$ cat src/rtl/ms_ctrl_pkg.sv
// Purpose : shared types and encodings for the shared-bus ALU sequencer and its ALU.
// Latency : n/a (types, constants and pure functions only).
// Backpressure: n/a.
//
// Contents:
//   state_t        sequencer states
//   opcode_t       instruction opcodes (IR[9:7])
//   opclass_t      how an opcode is sequenced (move / unary ALU / binary ALU)
//   ALU_*          ALUControl encodings, shared with the ALU itself
//   BUS_*_OFS      bus source codes above the register range (added to NREG)
//   op_to_aluctrl  opcode -> ALUControl
//   op_to_class    opcode -> opclass_t
package ms_ctrl_pkg;

  typedef enum logic [2:0] {
    S_IDLE = 3'd0,
    S_T1   = 3'd1,
    S_T2   = 3'd2,
    S_T3   = 3'd3,
    S_T4   = 3'd4,
    S_MV   = 3'd5
  } state_t;

  typedef enum logic [2:0] {
    OP_LOAD = 3'b000,
    OP_MOV  = 3'b001,
    OP_ADD  = 3'b010,
    OP_SUB  = 3'b011,
    OP_INV  = 3'b100,
    OP_AND  = 3'b101,
    OP_OR   = 3'b110,
    OP_XOR  = 3'b111
  } opcode_t;

  // MOVE: single write-back cycle; UNARY: skips the A load; BINARY: full T1..T4.
  typedef enum logic [1:0] {
    CLS_MOVE   = 2'd0,
    CLS_UNARY  = 2'd1,
    CLS_BINARY = 2'd2
  } opclass_t;

  localparam logic [2:0] ALU_ADD = 3'b000;
  localparam logic [2:0] ALU_SUB = 3'b001;
  localparam logic [2:0] ALU_INV = 3'b010;
  localparam logic [2:0] ALU_AND = 3'b011;
  localparam logic [2:0] ALU_OR  = 3'b100;
  localparam logic [2:0] ALU_XOR = 3'b101;

  // Bus source codes: 0..NREG-1 select a register; these offsets sit above that range.
  localparam int BUS_DIN_OFS  = 0;
  localparam int BUS_ALUQ_OFS = 1;

  function automatic logic [2:0] op_to_aluctrl(input opcode_t op);
    logic [2:0] c;
    c = ALU_ADD;
    case (op)
      OP_ADD:  c = ALU_ADD;
      OP_SUB:  c = ALU_SUB;
      OP_INV:  c = ALU_INV;
      OP_AND:  c = ALU_AND;
      OP_OR:   c = ALU_OR;
      OP_XOR:  c = ALU_XOR;
      default: c = ALU_ADD;  // LOAD/MOV never drive the ALU
    endcase
    return c;
  endfunction

  function automatic opclass_t op_to_class(input opcode_t op);
    opclass_t k;
    k = CLS_BINARY;
    case (op)
      OP_LOAD, OP_MOV: k = CLS_MOVE;
      OP_INV:          k = CLS_UNARY;
      default:         k = CLS_BINARY;
    endcase
    return k;
  endfunction

endpackage

$ cat src/rtl/ms_instr_decode.sv
// Purpose : combinational instruction decode: IR -> {opcode class, LOAD flag, Rx, Ry, ALUControl}.
// Latency : 0 cycles (pure combinational).
// Backpressure: none; output follows input.
//
// Ports:
//   ir       in   WIDTH       instruction word: [W-1:W-3] opcode, then Rx, then Ry, rest reserved
//   opclass  out  2           opclass_t encoding
//   is_load  out  1           opcode is LOAD (bus source is Din rather than Ry)
//   rx, ry   out  REGSEL_W    register fields
//   aluctrl  out  3           ALUControl for the opcode
module ms_instr_decode
  import ms_ctrl_pkg::*;
#(
  parameter int WIDTH    = 10,
  parameter int REGSEL_W = 2
) (
  input  logic [WIDTH-1:0]    ir,
  output logic [1:0]          opclass,
  output logic                is_load,
  output logic [REGSEL_W-1:0] rx,
  output logic [REGSEL_W-1:0] ry,
  output logic [2:0]          aluctrl
);

  localparam int OP_LSB = WIDTH - 3;
  localparam int RX_LSB = OP_LSB - REGSEL_W;
  localparam int RY_LSB = RX_LSB - REGSEL_W;

  opcode_t opcode;

  assign opcode  = opcode_t'(ir[WIDTH-1:OP_LSB]);
  assign rx      = ir[OP_LSB-1:RX_LSB];
  assign ry      = ir[RX_LSB-1:RY_LSB];
  assign opclass = op_to_class(opcode);
  assign is_load = (opcode == OP_LOAD);
  assign aluctrl = op_to_aluctrl(opcode);

  // Low reserved bits carry no meaning; folded here only so they are visibly consumed.
  logic unused_rsvd;
  assign unused_rsvd = ^ir[RY_LSB-1:0];

endmodule

$ cat src/rtl/ms_alu_sequencer.sv
// Purpose : decodes one instruction and sequences ALU strobes, bus select and register writes.
// Latency : busy for 4 cycles (binary ALU op), 3 (INV), 1 (LOAD/MOV); >=1 IDLE cycle between ops.
// Backpressure: Run is only sampled in IDLE; Run/Instr are ignored while Busy.
//
// Ports:
//   CLKb        in   1            clock, all state changes on the falling edge
//   Reset       in   1            asynchronous active-high reset
//   Run         in   1            start request, sampled in IDLE
//   Instr       in   WIDTH        instruction, captured into IR when Run is accepted
//   Busy        out  1            state != IDLE
//   Done        out  1            high in the write-back cycle
//   BusSel      out  REGSEL_W+1   0..NREG-1 register, NREG Din, NREG+1 ALU Q
//   Rin         out  NREG         one-hot register write enable
//   Ain/Gin/Gout out 1            ALU A load / G load / Q load
//   ALUControl  out  3            ALU operation
module ms_alu_sequencer
  import ms_ctrl_pkg::*;
#(
  parameter int WIDTH    = 10,
  parameter int REGSEL_W = 2
) (
  input  logic                   CLKb,
  input  logic                   Reset,
  input  logic                   Run,
  input  logic [WIDTH-1:0]       Instr,
  output logic                   Busy,
  output logic                   Done,
  output logic [REGSEL_W:0]      BusSel,
  output logic [2**REGSEL_W-1:0] Rin,
  output logic                   Ain,
  output logic                   Gin,
  output logic                   Gout,
  output logic [2:0]             ALUControl
);

  localparam int NREG = 2**REGSEL_W;
  localparam logic [REGSEL_W:0] BUS_DIN  = (REGSEL_W+1)'(NREG + BUS_DIN_OFS);
  localparam logic [REGSEL_W:0] BUS_ALUQ = (REGSEL_W+1)'(NREG + BUS_ALUQ_OFS);

  state_t           state_q, state_d;
  logic [WIDTH-1:0] ir_q;

  // A single decoder serves both uses: in IDLE it looks at the incoming Instr to pick the
  // first state (outputs are all forced to 0 there, so nothing else sees it); in every other
  // state it looks at the captured IR, which keeps the instruction stable for its duration.
  logic [WIDTH-1:0]    dec_in;
  logic [1:0]          dec_class;
  logic                dec_is_load;
  logic [REGSEL_W-1:0] dec_rx;
  logic [REGSEL_W-1:0] dec_ry;
  logic [2:0]          dec_aluctrl;

  assign dec_in = (state_q == S_IDLE) ? Instr : ir_q;

  ms_instr_decode #(
    .WIDTH    (WIDTH),
    .REGSEL_W (REGSEL_W)
  ) u_decode (
    .ir      (dec_in),
    .opclass (dec_class),
    .is_load (dec_is_load),
    .rx      (dec_rx),
    .ry      (dec_ry),
    .aluctrl (dec_aluctrl)
  );

  // State and IR registers. Reset aborts any instruction in flight; the ALU's own
  // partial state is not touched.
  always_ff @(negedge CLKb or posedge Reset) begin
    if (Reset) begin
      state_q <= S_IDLE;
      ir_q    <= '0;
    end else begin
      state_q <= state_d;
      if (state_q == S_IDLE && Run) begin
        ir_q <= Instr;
      end
    end
  end

  // Next state and Moore outputs.
  always_comb begin
    state_d    = state_q;
    Busy       = 1'b0;
    Done       = 1'b0;
    BusSel     = '0;
    Rin        = '0;
    Ain        = 1'b0;
    Gin        = 1'b0;
    Gout       = 1'b0;
    ALUControl = ALU_ADD;

    case (state_q)
      S_IDLE: begin
        if (Run) begin
          case (opclass_t'(dec_class))
            CLS_MOVE:  state_d = S_MV;
            CLS_UNARY: state_d = S_T2;  // INV has no A operand
            default:   state_d = S_T1;
          endcase
        end
      end

      S_T1: begin
        Busy    = 1'b1;
        BusSel  = {1'b0, dec_rx};
        Ain     = 1'b1;
        state_d = S_T2;
      end

      S_T2: begin
        Busy       = 1'b1;
        BusSel     = {1'b0, dec_ry};
        Gin        = 1'b1;
        ALUControl = dec_aluctrl;
        state_d    = S_T3;
      end

      S_T3: begin
        Busy       = 1'b1;
        Gout       = 1'b1;
        ALUControl = dec_aluctrl;  // held so the ALU sees a steady op while G moves to Q
        state_d    = S_T4;
      end

      S_T4: begin
        Busy        = 1'b1;
        BusSel      = BUS_ALUQ;
        Rin[dec_rx] = 1'b1;
        Done        = 1'b1;
        state_d     = S_IDLE;
      end

      S_MV: begin
        Busy        = 1'b1;
        BusSel      = dec_is_load ? BUS_DIN : {1'b0, dec_ry};
        Rin[dec_rx] = 1'b1;
        Done        = 1'b1;
        state_d     = S_IDLE;
      end

      default: begin
        state_d = S_IDLE;
      end
    endcase
  end

endmodule

$ cat config.mk
export PLATFORM = asap7
export DESIGN_NAME = ms_alu_sequencer
export DESIGN_NICKNAME = d
export VERILOG_FILES = /design/src/rtl/ms_ctrl_pkg.sv /design/src/rtl/ms_instr_decode.sv /design/src/rtl/ms_alu_sequencer.sv
export SDC_FILE = /design/constraint.sdc
export NUM_CORES = 1
export LEC_CHECK = 0
export BUFFER_PORTS_ARGS = -buffer_cell BUFx2_ASAP7_75t_R
export CORE_AREA = 1.2 1.2 7.3 7.5
export CORNER = BC
export CTS_BUF_LIST = BUFx8_ASAP7_75t_R
export CTS_CLUSTER_DIAMETER = 15
export DETAILED_ROUTE_END_ITERATION = 8
export DIE_AREA = 0 0 8.5 8.7
export GPL_ROUTABILITY_DRIVEN = 0
export REMOVE_ABC_BUFFERS = 1
export SYNTH_ARGS = -nofsm -noshare
export SYNTH_HDL_FRONTEND = slang
export SYNTH_SLANG_ARGS = --single-unit
$ cat constraint.sdc
# times in ps, capacitances in fF
create_clock -name CLKb -period 420 [get_ports CLKb]
set_input_delay 21 -clock CLKb [delete_from_list [all_inputs] [get_ports CLKb]]
set_output_delay 21 -clock CLKb [all_outputs]
set_load 2 [all_outputs]
# [Word-level counts from Yosys, hierarchy flattened]
# Index checks and enable logic that the tools add are counted.
[totals] regBits=13 latchBits=0 ram_bits=0 rom_bits=0 inputBits=13 wordCells=43 memories=0
[op_classes] add_sub_neg=0 n_mul=0 n_div=0 order_cmp=2 eq_ne=13 shifts=0 muxes=17 bitwise=0 n_reduce_logical=9
[ops] op="one-hot mux 3 bit (4 select lines)" count=2
[ops] op="equality test 3 bit (second input constant)" count=6
[ops] op="one-hot mux 3 bit (5 select lines)" count=1
[ops] op="2-to-1 mux 10 bit" count=1
[ops] op="equality test 3 x 2 -> 1 bit (second input constant)" count=3
[ops] op="2-to-1 mux 3 bit" count=3
[ops] op="equality test 3 x 1 -> 1 bit (second input constant)" count=2
[ops] op="logical NOT 3 bit" count=2
[ops] op="2-to-1 mux 1 bit" count=6
[ops] op="one-hot mux 3 bit (2 select lines)" count=1
[ops] op="OR reduction 2 bit" count=3
[ops] op="OR reduction 5 bit" count=1
[ops] op="2-to-1 mux 4 bit" count=1
[ops] op="one-hot mux 2 bit (2 select lines)" count=1
[ops] op="< comparator 2 x 3 -> 1 bit (second input constant)" count=1
[ops] op="demux 1 bit (select 2 bit)" count=1
[ops] op="equality test 2 x 1 -> 1 bit (second input constant)" count=1
[ops] op="greater-or-equal comparator 2 x 1 -> 1 bit (second input constant)" count=1
[ops] op="logical AND 1 bit" count=2
[ops] op="logical NOT 2 bit" count=1
[ops] op="inequality test 2 bit (second input constant)" count=1

# [Logic depth before layout (Yosys ltp)]
# Gate-level depths: netlist (run 1).
[logic_depth] word_depth=9 mapped_depth=5 ltp_nobuf=4

# [Cells and area by module]
# From an unflattened synthesis (run 1), not the netlist that was laid out.
[unflattened] cells_unflattened=117 hier_area_um2=14.332
[by_module_without_submodules] module="ms_alu_sequencer" n_inst=1 cells_each=104 area_per_inst_um2=13.341
[by_module_without_submodules] module="ms_instr_decode" n_inst=1 cells_each=13 area_per_inst_um2=0.991

==> results of run 1 <==
-- registers in the layout, summed over array words and instances (netlist names) --
register  count
ir_q          7
state_q       3
-- power by group through the flow --
stage	Combinational, mW	Sequential, mW	Clock, mW
after floorplan	0.138	0.0993	0.00779
after global placement	0.202	0.0881	0.00779
after detailed placement	0.203	0.0883	0.00779
after CTS	0.208	0.0864	0.0606
after global routing	0.218	0.0882	0.0637
final	0.207	0.0865	0.0602
-- cell families (layout without fill, tap and decap cells) --
logic type,Yosys count,in the layout,synth area share [%]
flip-flops,10,10,36.1
AND/OR/NAND/NOR,32,32,32.8
AO/OA/AOI/OAI,20,20,20.7
other,1,10,0.417
buffers and inverters,19,56,10.0
-- cell usage after synthesis (2+ instances only) --
cell type / number / area, µm²
OR3x1: 2 / 0.175
INVx1: 14 / 0.612
AND3x2: 2 / 0.204
AND4x1: 4 / 0.408
OR4x1: 2 / 0.204
NAND2x2: 2 / 0.292
OA21x2: 9 / 0.919
DFFASRHQNx1: 10 / 3.79
NAND2x1: 4 / 0.350
AND2x2: 2 / 0.175
AO21x1: 7 / 0.612
NOR2x1: 3 / 0.262
BUFx2: 2 / 0.146
AND3x1: 7 / 0.612
-- worst max-delay path: cells and delay by family (launching register included) --
family / cells / cell delay (ps)
buf+inv: 2 / 36
compound gates: 2 / 37
simple gates: 2 / 21
flops: 1 / 47
-- area by class of cell --
class	instances	area (µm²)	area share, %
Clock buffer	3	0.525	3.52
Clock inverter	10	0.437	2.94
Inverter	14	0.627	4.21
Multi-Input combinational cell	52	5.61	37.7
Sequential cell	10	3.79	25.4
Tap cell	44	1.28	8.61
Tie cell	10	0.437	2.94
Timing Repair Buffer	29	2.19	14.7
-- path summary, 6_finish.rpt --
check | end | cells past startpoint | from
worst max-delay path | BusSel[1] | 6 | state_q[2]
worst min-delay path | ir_q[7] | 2 | ir_q[7]
worst max register to register | ir_q[7] | 5 | state_q[0]
worst min register to register | ir_q[7] | 2 | ir_q[7]
max in group asynchronous | state_q[1] | 2 | Reset
min in group asynchronous | ir_q[6] | 2 | Reset
-- timing repair --
item,in CTS,in global routing
endpoints found under the hold margin,0,0
setup buffers,1,0
endpoints found under the setup margin,1,0
-- layer usage --
metal	track usage, %	part of all wire, %	wire length, µm
M7	0	0	0
M6	0	0	0
M5	2.92	8.5	19
M4	1.50	9.4	21
M3	6.89	43	95
M2	8.23	39	87
-- stage by stage --
step / setup slack [ps] / instances / utilization (%) / total power [mW] / hold slack (ps)
6_report: 6.61 / 172 / 41.5 / 0.353 / 52.0
4_1_cts: 6.14 / 172 / 41.5 / 0.355 / 51.8
3_5_place_dp: 41.1 / 159 / 38.7 / 0.299 / 51.4
3_3_place_gp: 42.0 / 159 / 38.7 / 0.298 / 51.6
2_1_floorplan: 33.6 / 87 / - / 0.245 / 49.7
5_1_grt: 0.996 / 172 / 41.5 / 0.370 / 53.2
==> key figures, run 1 <==
Placed design
  – Dpl hpwl: 180 µm
  – Post-place instance area: 13.9 µm²
  – Port bufs: 24

Worst setup path
  – WP data required: 399 ps
  – CP Max Fanout: 4
  – Startpoint types: flop
  – Crit end category: output pin
  – Crit path max-delay cell type: DFFASRHQNx1
  – CP max stage delay: 47 ps
  – Critical Path AT: 392 ps
  – CP Class: reg2out
  – Setup slack, reg-to-reg: 251 ps
  – CP Cell Sequence: BUFx3, NAND3x2, NAND2x2, AO31x2, AO32x1, BUFx2

Clocking
  – H-tree levels: 1
  – Clock transition at path regs: 6 ps
  – TritonCTS buffer count: 3
  – Hold-fix buffers, CTS: 0
  – Root buf cell: BUFx8
  – Clock Latency Late Sink: 39 ps
  – CTS tree: done
  – Clock Sinks: 10
  – Cts repair resizes: 0
  – Worst-case clock buffer depth: 2

Finish
  – Synth-to-Final Area Change: 41.9%
  – Most common cell after layout, fill and taps aside: BUFx2
  – Most frequent cells in the layout: BUFx2 (24), INVx1 (23), DFFASRHQNx1 (10), TIEHIx1 (10), OA21x2 (9)
  – Post-route cell area: between 10 and 15 µm²
  – Filler cells: approximately 190
  – Layout Nets: 143
  – Share of cells above drive strength 1: 41.4%
  – Ant. Diodes: 0

Detailed routing
  – Vias: approximately 900
  – Drt pass-1 iters: 2
  – Post-DRT Antenna Nets: 0
  – DRC viols: 0
  – Routed WL per cell: ~1.3 µm
  – Detailed Route WL: approximately 220 µm
  – DR vias/cell: 5.25
  – 1st-iter DRT viols: 12

Global routing
  – Largest net degree at the start of global routing: 11
  – Grt ovf: 0
  – First-pass GRT wire length: roughly 370 µm
  – Vias in the first global route: between 900 and 1,000
  – GRT Total Usage: 3.94%

Synth
  – Async set-reset flop share out of synthesis: 100%
  – Cells after Synth: 82
  – Top FF cell, synth: DFFASRHQNx1
  – Avg Inst Size Synth: 0.128 µm²
  – #FFs+latches synth: 10
  – Synth Warn #: 1
  – Post-Syn Area: 10.5 µm²
  – Post-synth cell types: 26
  – Sequential share of the synthesized area: 36.1%

Power and ir drop
  – Clock power frac: 17.0%
  – Int Pwr: roughly 0.21 mW
  – Leakage power: 7.78 nW
  – Sw frac: 41.2%
  – Sw Pwr: between 0.1 and 0.15 mW
  – Flop pwr share: between 20% and 30%
  – Logic gate share of total power: 58.5%
  – VDD IR max: approximately 4.7 mV
  – Power per cell area: around 24,000 mW/mm²

Die
  – Die W: approximately 8.5 µm
  – Die height: around 8.7 µm
  – Std cell rows: 22
  – Die ar.: 74.0 µm²
  – Area of the core: 35.9 µm²
  – Initial Utilization: 29.2%
  – IO Pins: 28

STA
  – Slew headroom: 80.6%
  – Final slew viol count: 0
  – Setup TNS: 0 ps
  – Fin. Hold Viols: 0
  – RSZ-0062 raised after global routing: false
  – Slew at the pin with the worst max-slew slack: 62.1 ps
  – Final Skew: 1.15 ps
  – Final setup fails: 0

Run
  – Max Cap Violations: 0

Outcome
  – Run status: completed

Hold path
  – Worst min path class: reg2reg
No activity file was read; power rests on OpenSTA's default activity.
==> run 2, diff against run 1 <==
--- a/config.mk
+++ b/config.mk
@@ -5,13 +5,14 @@
 export SDC_FILE = /design/constraint.sdc
 export NUM_CORES = 1
 export LEC_CHECK = 0
+export ABC_AREA = 1
 export BUFFER_PORTS_ARGS = -buffer_cell BUFx2_ASAP7_75t_R
-export CORE_AREA = 1.2 1.2 7.3 7.5
+export CORE_AREA = 1.2 1.2 7.6 7.8
 export CORNER = BC
 export CTS_BUF_LIST = BUFx8_ASAP7_75t_R
 export CTS_CLUSTER_DIAMETER = 15
 export DETAILED_ROUTE_END_ITERATION = 8
-export DIE_AREA = 0 0 8.5 8.7
+export DIE_AREA = 0 0 8.8 9
 export GPL_ROUTABILITY_DRIVEN = 0
 export REMOVE_ABC_BUFFERS = 1
 export SYNTH_ARGS = -nofsm -noshare
==> run 2 against run 1 <==
Compared with the run above: the run now ends with setup timing unresolved; sequential cell count unchanged; clock skew up 0.27 ps; total power up 27%; cell count increased by 13%; count of clock-buffer cells in the layout unchanged; largest power group unchanged; highest routed layer unchanged.
==> key figures, run 2 <==
Outcome
  – Run status: finished with violations
  – Failing checks: setup timing

Synth
  – Post-Syn Area: 11.8 µm²
  – Post-synth cell types: 27
  – Synth cell count leaders: INVx1 (14), NAND2x1 (11), DFFASRHQNx1 (10), OAI21x1 (9), OA21x2 (8)
  – Top-area cell type share of the netlist area: between 30% and 40%
  – Synth Warn #: 1
  – Async set-reset flop share out of synthesis: 100%
  – Largest cells by area after synthesis: DFFASRHQNx1 (32%), OAI21x1 (8.9%), NAND2x1 (8.2%)
  – Sequential share of the synthesized area: 32.1%
  – Top FF cell, synth: DFFASRHQNx1
  – Cells after Synth: 95
  – Synth area leader: DFFASRHQNx1
  – Avg Inst Size Synth: 0.124 µm²
  – #FFs+latches synth: 10
  – Count leader, synth: INVx1

Power and ir drop
  – Power per cell area: 25,900 mW/mm²
  – VDD IR max: 5.82 mV
  – Leakage power: 9.63 nW

Hold path
  – Worst min path class: reg2reg

STA
  – Fin. Hold Viols: 0
  – Final slew viol count: 0
  – Slew at the pin with the worst max-slew slack: 60.8 ps
  – Final setup margin: -12.0 ps
  – Slew headroom: 81.0%
  – Setup TNS: -47.7 ps
  – RSZ-0062 raised after global routing: true
  – Final Skew: about 1.4 ps
  – Final setup fails: 6

Worst setup path
  – Delay-heaviest family, CP: simple AND/OR/NAND/NOR gates
  – Crit end category: output pin
  – CP Cell Sequence: AND2x4, NAND2x2, AND2x4, AOI21x1, INVx2, NAND2x2, NOR2x2, BUFx3
  – CP Buf/Inv Count: 2
  – CP Max Fanout: 5
  – CP max stage delay: around 43 ps
  – Critical Path AT: 411 ps
  – Startpoint types: flop
  – WP data required: 399 ps
  – Crit path max-delay cell type: DFFASRHQNx1
  – CP Class: reg2out

Global routing
  – Vias in the first global route: 1,012
  – Largest net degree at the start of global routing: 15
  – Grt ovf: 0
  – GRT Total Usage: under 10%
  – First-pass GRT wire length: 425 µm

Finish
  – Max reg flops: 7
  – Ant. Diodes: 0
  – Layout Nets: 164
  – Share of cells above drive strength 1: between 40 and 50%
  – Largest regs: ir_q (7), state_q (3)
  – Synth-to-Final Area Change: 47.2%
  – Most common cell after layout, fill and taps aside: INVx1
  – Most frequent cells in the layout: INVx1 (23), BUFx3 (17), BUFx2 (16)
  – Util after Layout: 44.3%
  – Filler cells: 222
  – Post-route cell area: 17.4 µm²
  – Largest Register: ir_q

Detailed routing
  – Post-DRT Antenna Nets: 0
  – DRC viols: 0
  – Detailed Route WL: 247 µm
  – Drt pass-1 iters: 2
  – 1st-iter DRT viols: 19
  – Routed WL per cell: 1.27 µm
  – DR vias/cell: 5.08
  – Vias: 990

Placed design
  – Dpl hpwl: 194 µm
  – Place WS: 19.0 ps
  – Port bufs: 24
  – Post-place instance area: 15.2 µm²

Die
  – Area of the core: 39.2 µm²
  – Initial Utilization: 30.1%
  – Die height: 9 µm
  – Std cell rows: 23
  – Die W: 8.80 µm
  – IO Pins: 28
  – Die ar.: 79.2 µm²

Clocking
  – Clock Latency Late Sink: about 39 ps
  – Root buf cell: BUFx8
  – H-tree levels: 1
  – TritonCTS buffer count: 3
  – Hold-fix buffers, CTS: 0
  – Clock Sinks: 10
  – Worst-case clock buffer depth: 2
  – CTS tree: done
  – Clock transition at path regs: between 6 and 7 ps

Run
  – Max Cap Violations: 0
-- run 2: kinds of logic after synthesis --
family | Yosys count | synth area share (%)
buffers and inverters | 22 | 11.0
AO/OA/AOI/OAI | 28 | 26.9
other | 1 | 0.371
flip-flops | 10 | 32.1
AND/OR/NAND/NOR | 34 | 29.5
-- run 2: final cells by class --
| class | instances | area (µm²) | share of cell area [%] |
|---|---|---|---|
| multi-input combinational | 63 | 6.87 | 39.5 |
| tie | 10 | 0.437 | 2.52 |
| clock inverter | 10 | 0.437 | 2.52 |
| timing repair buffer | 36 | 3.09 | 17.8 |
| clock buffer | 3 | 0.525 | 3.02 |
| sequential | 10 | 3.79 | 21.8 |
| tap | 46 | 1.34 | 7.72 |
| inverter | 17 | 0.875 | 5.04 |
-- run 2: worst paths after layout --
check	from	end	slack, ps	cells past startpoint
setup / recovery	state_q[0]	Rin[0]	-12	8
hold / removal	ir_q[3]	ir_q[3]	48	2
setup reg to reg	state_q[1]	ir_q[5]	231	7
hold reg to reg	ir_q[3]	ir_q[3]	48	2
max in group asynchronous	Reset	ir_q[9]	203	2
min in group asynchronous	Reset	ir_q[3]	204	2
-- run 2: metrics by stage --
stage               hold slack [ps]  power, mW  instances
global route                   49.2      0.471        195
global placement               47.7      0.347        173
detailed placement             47.9      0.349        173
CTS                            48.4      0.448        194
floorplan                      46.6      0.294        100
finish                         48.2      0.450        195
-- run 2: metal layers --
layer	routed length (µm)	up-vias	GRT usage, %
M1	-	405	-
M3	122	52	8.39
M6	0	0	0
M4	20	23	2.59
M7	0	-	0
M2	88	510	7.61
M5	15	0	2.22
-- run 2: repair_timing --
item | 4_1_cts | 5_1_grt
cloned | 1 | 0
pin swaps | 9 | 1
hold endpoints to repair | 0 | 0
endpoints found under the setup margin | 10 | 10
setup buffers | 8 | 1
gates resized for setup | 9 | 1
-- run 2: worst min-delay path, cell delays in order (launching register included) --
cell and delay [ps]:
DFFASRHQNx1 40, NAND2x1 7, OA21x2 12
-- run 2: power breakdown --
group | total, mW | switching [mW] | internal [mW]
logic | 0.314 | 0.169 | 0.145
registers | 0.0752 | 0.0131 | 0.0621
clock network | 0.0601 | 0.0225 | 0.0376
==> run 3, diff against run 2 <==
--- a/config.mk
+++ b/config.mk
@@ -7,14 +7,16 @@
 export LEC_CHECK = 0
 export ABC_AREA = 1
 export BUFFER_PORTS_ARGS = -buffer_cell BUFx2_ASAP7_75t_R
-export CORE_AREA = 1.2 1.2 7.6 7.8
+export CORE_AREA = 1.2 1.2 8.9 9.1
 export CORNER = BC
 export CTS_BUF_LIST = BUFx8_ASAP7_75t_R
 export CTS_CLUSTER_DIAMETER = 15
 export DETAILED_ROUTE_END_ITERATION = 8
-export DIE_AREA = 0 0 8.8 9
+export DIE_AREA = 0 0 10.1 10.3
 export GPL_ROUTABILITY_DRIVEN = 0
-export REMOVE_ABC_BUFFERS = 1
+export RECOVER_POWER = 100
 export SYNTH_ARGS = -nofsm -noshare
 export SYNTH_HDL_FRONTEND = slang
+export SYNTH_HIERARCHICAL = 1
+export SYNTH_MINIMUM_KEEP_SIZE = 0
 export SYNTH_SLANG_ARGS = --single-unit
==> run 3 against run 2 <==
Compared with the run above: the run still ends with setup timing unresolved; combinational power up 20%; count of clock-buffer cells in the layout is the same; utilization decreased by 7.7 points; synthesized cell count rose by 31%; sequential share of layout area fell by 3.8 points; critical path type unchanged; critical endpoint is now BusSel[1]; largest cell class unchanged; largest power group unchanged.
==> key figures, run 3 <==
Placed design
  – Place WS: -15.8 ps
  – Port bufs: 24
  – Dpl hpwl: between 200 and 250 µm
  – Dpl cells: 218
  – Post-place instance area: 18.6 µm²

Synth
  – Avg Inst Size Synth: between 0.1 and 0.15 µm²
  – Synth Warn #: 33
  – Cells after Synth: around 120
  – Post-Syn Area: 14.3 µm²

Finish
  – Area of the multi-input gates: approximately 8.8 µm²
  – Layout Nets: 199
  – Synth-to-Final Area Change: 47.3%
  – Largest Register: ir_q
  – Max reg flops: 7
  – Sequential cell area: 3.79 µm²
  – Util after Layout: 36.6%
  – Non-Filler Instances: 241
  – Ant. Diodes: 0
  – Most common cell after layout, fill and taps aside: BUFx3
  – Most frequent cells in the layout: BUFx3 (29), INVx1 (26), NAND2x1 (22)
  – Largest regs: ir_q (7), state_q (3)
  – Post-route cell area: 21.1 µm²
  – Filler cells: 326
  – Share of cells above drive strength 1: 38.9%

Worst setup path
  – Startpoint types: flop
  – Worst setup startpoint: state_q[2]
  – WP data required: 399 ps
  – Worst reg2reg path startpoint: state_q[2]
  – Crit end category: output pin
  – CP Class: reg2out
  – CP Max Fanout: 5
  – Critical Path AT: between 400 and 500 ps

Power and ir drop
  – Sw Pwr: around 0.25 mW
  – Leakage power: 11.5 nW
  – Total Power: 0.513 mW
  – VDD IR max: between 3 and 4 mV
  – Logic gate share of total power: 73.5%
  – Clock power frac: 12.2%
  – Power per cell area: between 20,000 and 25,000 mW/mm²
  – Flop pwr share: 14.3%
  – Sw frac: about 48%
  – Int Pwr: 0.266 mW

Detailed routing
  – Vias: roughly 1,100
  – WL M3: 128 µm
  – Wl on M2: 108 µm
  – Routed WL per cell: 1.15 µm
  – Detailed Route WL: 276 µm
  – Post-DRT Antenna Nets: 0
  – Drt pass-1 iters: 2
  – Highest routed layer: M5
  – 1st-iter DRT viols: 9
  – DRC viols: 0
  – DR vias/cell: 4.66
  – Wire length on M4: 25 µm

Outcome
  – Run status: finished with violations
  – Failing checks: setup timing

Run
  – Max Cap Violations: 0

Die
  – Initial Utilization: 24.8%
  – IO Pins: 28
  – Die W: 10.1 µm
  – Std cell rows: 28
  – Die ar.: 104 µm²
  – Die height: ~10 µm
  – Area of the core: about 58 µm²

Clocking
  – TritonCTS buffer count: 3
  – Clock Latency Late Sink: 40 ps
  – H-tree levels: 1
  – Worst-case clock buffer depth: 2
  – Root buf cell: BUFx8
  – Clock Sinks: 10
  – CTS tree: done
  – Clock transition at path regs: 6 ps

STA
  – Final setup margin: -41.9 ps
  – Hold_ws: 48.8 ps
  – Final slew viol count: 0
  – Setup TNS: -307 ps
  – Final Skew: between 1 and 1.5 ps
  – Slew headroom: around 81%
  – Slew at the pin with the worst max-slew slack: between 50 and 60 ps
  – RSZ-0062 raised after global routing: true
  – Fin. Hold Viols: 0
  – Final setup fails: 10

Global routing
  – Largest net degree at the start of global routing: 11
  – First-pass GRT wire length: between 400 and 500 µm
  – GRT Total Usage: between 3 and 4%
  – Grt ovf: 0
  – Vias in the first global route: 1,114

Hold path
  – Worst min path class: reg2reg
  – Hold wc startpoint: ir_q[3]
[run 3: cell count changes in the layout (fill, tap and decap cells not counted), moves of 2 or more]
cell and change:
NAND3x1 +6, BUFx2 +2, OAI21x1 +6, NAND2x1 +12
INVx1 +3, INVx2 +4, AO21x2 -2, NOR3x1 +2
BUFx3 +12, OA21x2 -7
[run 3: worst paths after layout]
| check | slack (ps) | cells after the start | endpoint |
|---|---|---|---|
| max in group asynchronous | 204 | 2 | ir_q[7] |
| setup / recovery | -42 | 11 | BusSel[1] |
| hold reg to reg | 49 | 3 | ir_q[3] |
| setup reg to reg | 175 | 13 | state_q[0] |
| hold / removal | 49 | 3 | ir_q[3] |
| min in group asynchronous | 203 | 2 | ir_q[5] |
[run 3: layout make-up]
class	instances	share of cell area, %
Clock inverter	11	2.35
Timing Repair Buffer	50	20.3
Tap cell	56	7.75
Inverter	23	5.40
Tie cell	10	2.08
Clock buffer	3	2.49
Multi-Input combinational cell	78	41.6
Sequential cell	10	18.0
[run 3: repair_timing]
action / CTS / global route
endpoints found under the setup margin: 10 / 11
hold buffers: 0 / 0
hold endpoints to repair: 0 / 0
pin swaps: 3 / 2
setup buffers: 8 / 2
gates cloned: 1 / 0
gates resized for setup: 16 / 4
[run 3: routing by layer]
layer / GRT usage, % / vias up
M4: 1.70 / 15
M3: 6.33 / 43
M7: 0 / -
M1: - / 488
M2: 6.92 / 578
M5: 1.93 / 0
M6: 0 / 0
[run 3: worst max-delay path, cell delays in order, from the launching register on]
cell	delay (ps)
DFFASRHQNx1	48
NAND2x2	18
NOR2x2	17
NAND2x1	14
OAI21x1	16
NOR3x2	12
INVx2	10
NAND2x2	11
NOR2x1	9
OAI21x1	11
NAND2x1	7
BUFx3	14
[run 3: power groups by stage]
stage | logic [mW] | clock network (mW) | registers, mW
floorplan | 0.267 | 0.00779 | 0.0716
global placement | 0.318 | 0.00779 | 0.0739
detailed placement | 0.320 | 0.00779 | 0.0741
CTS | 0.375 | 0.0630 | 0.0737
global route | 0.397 | 0.0666 | 0.0749
finish | 0.377 | 0.0626 | 0.0736
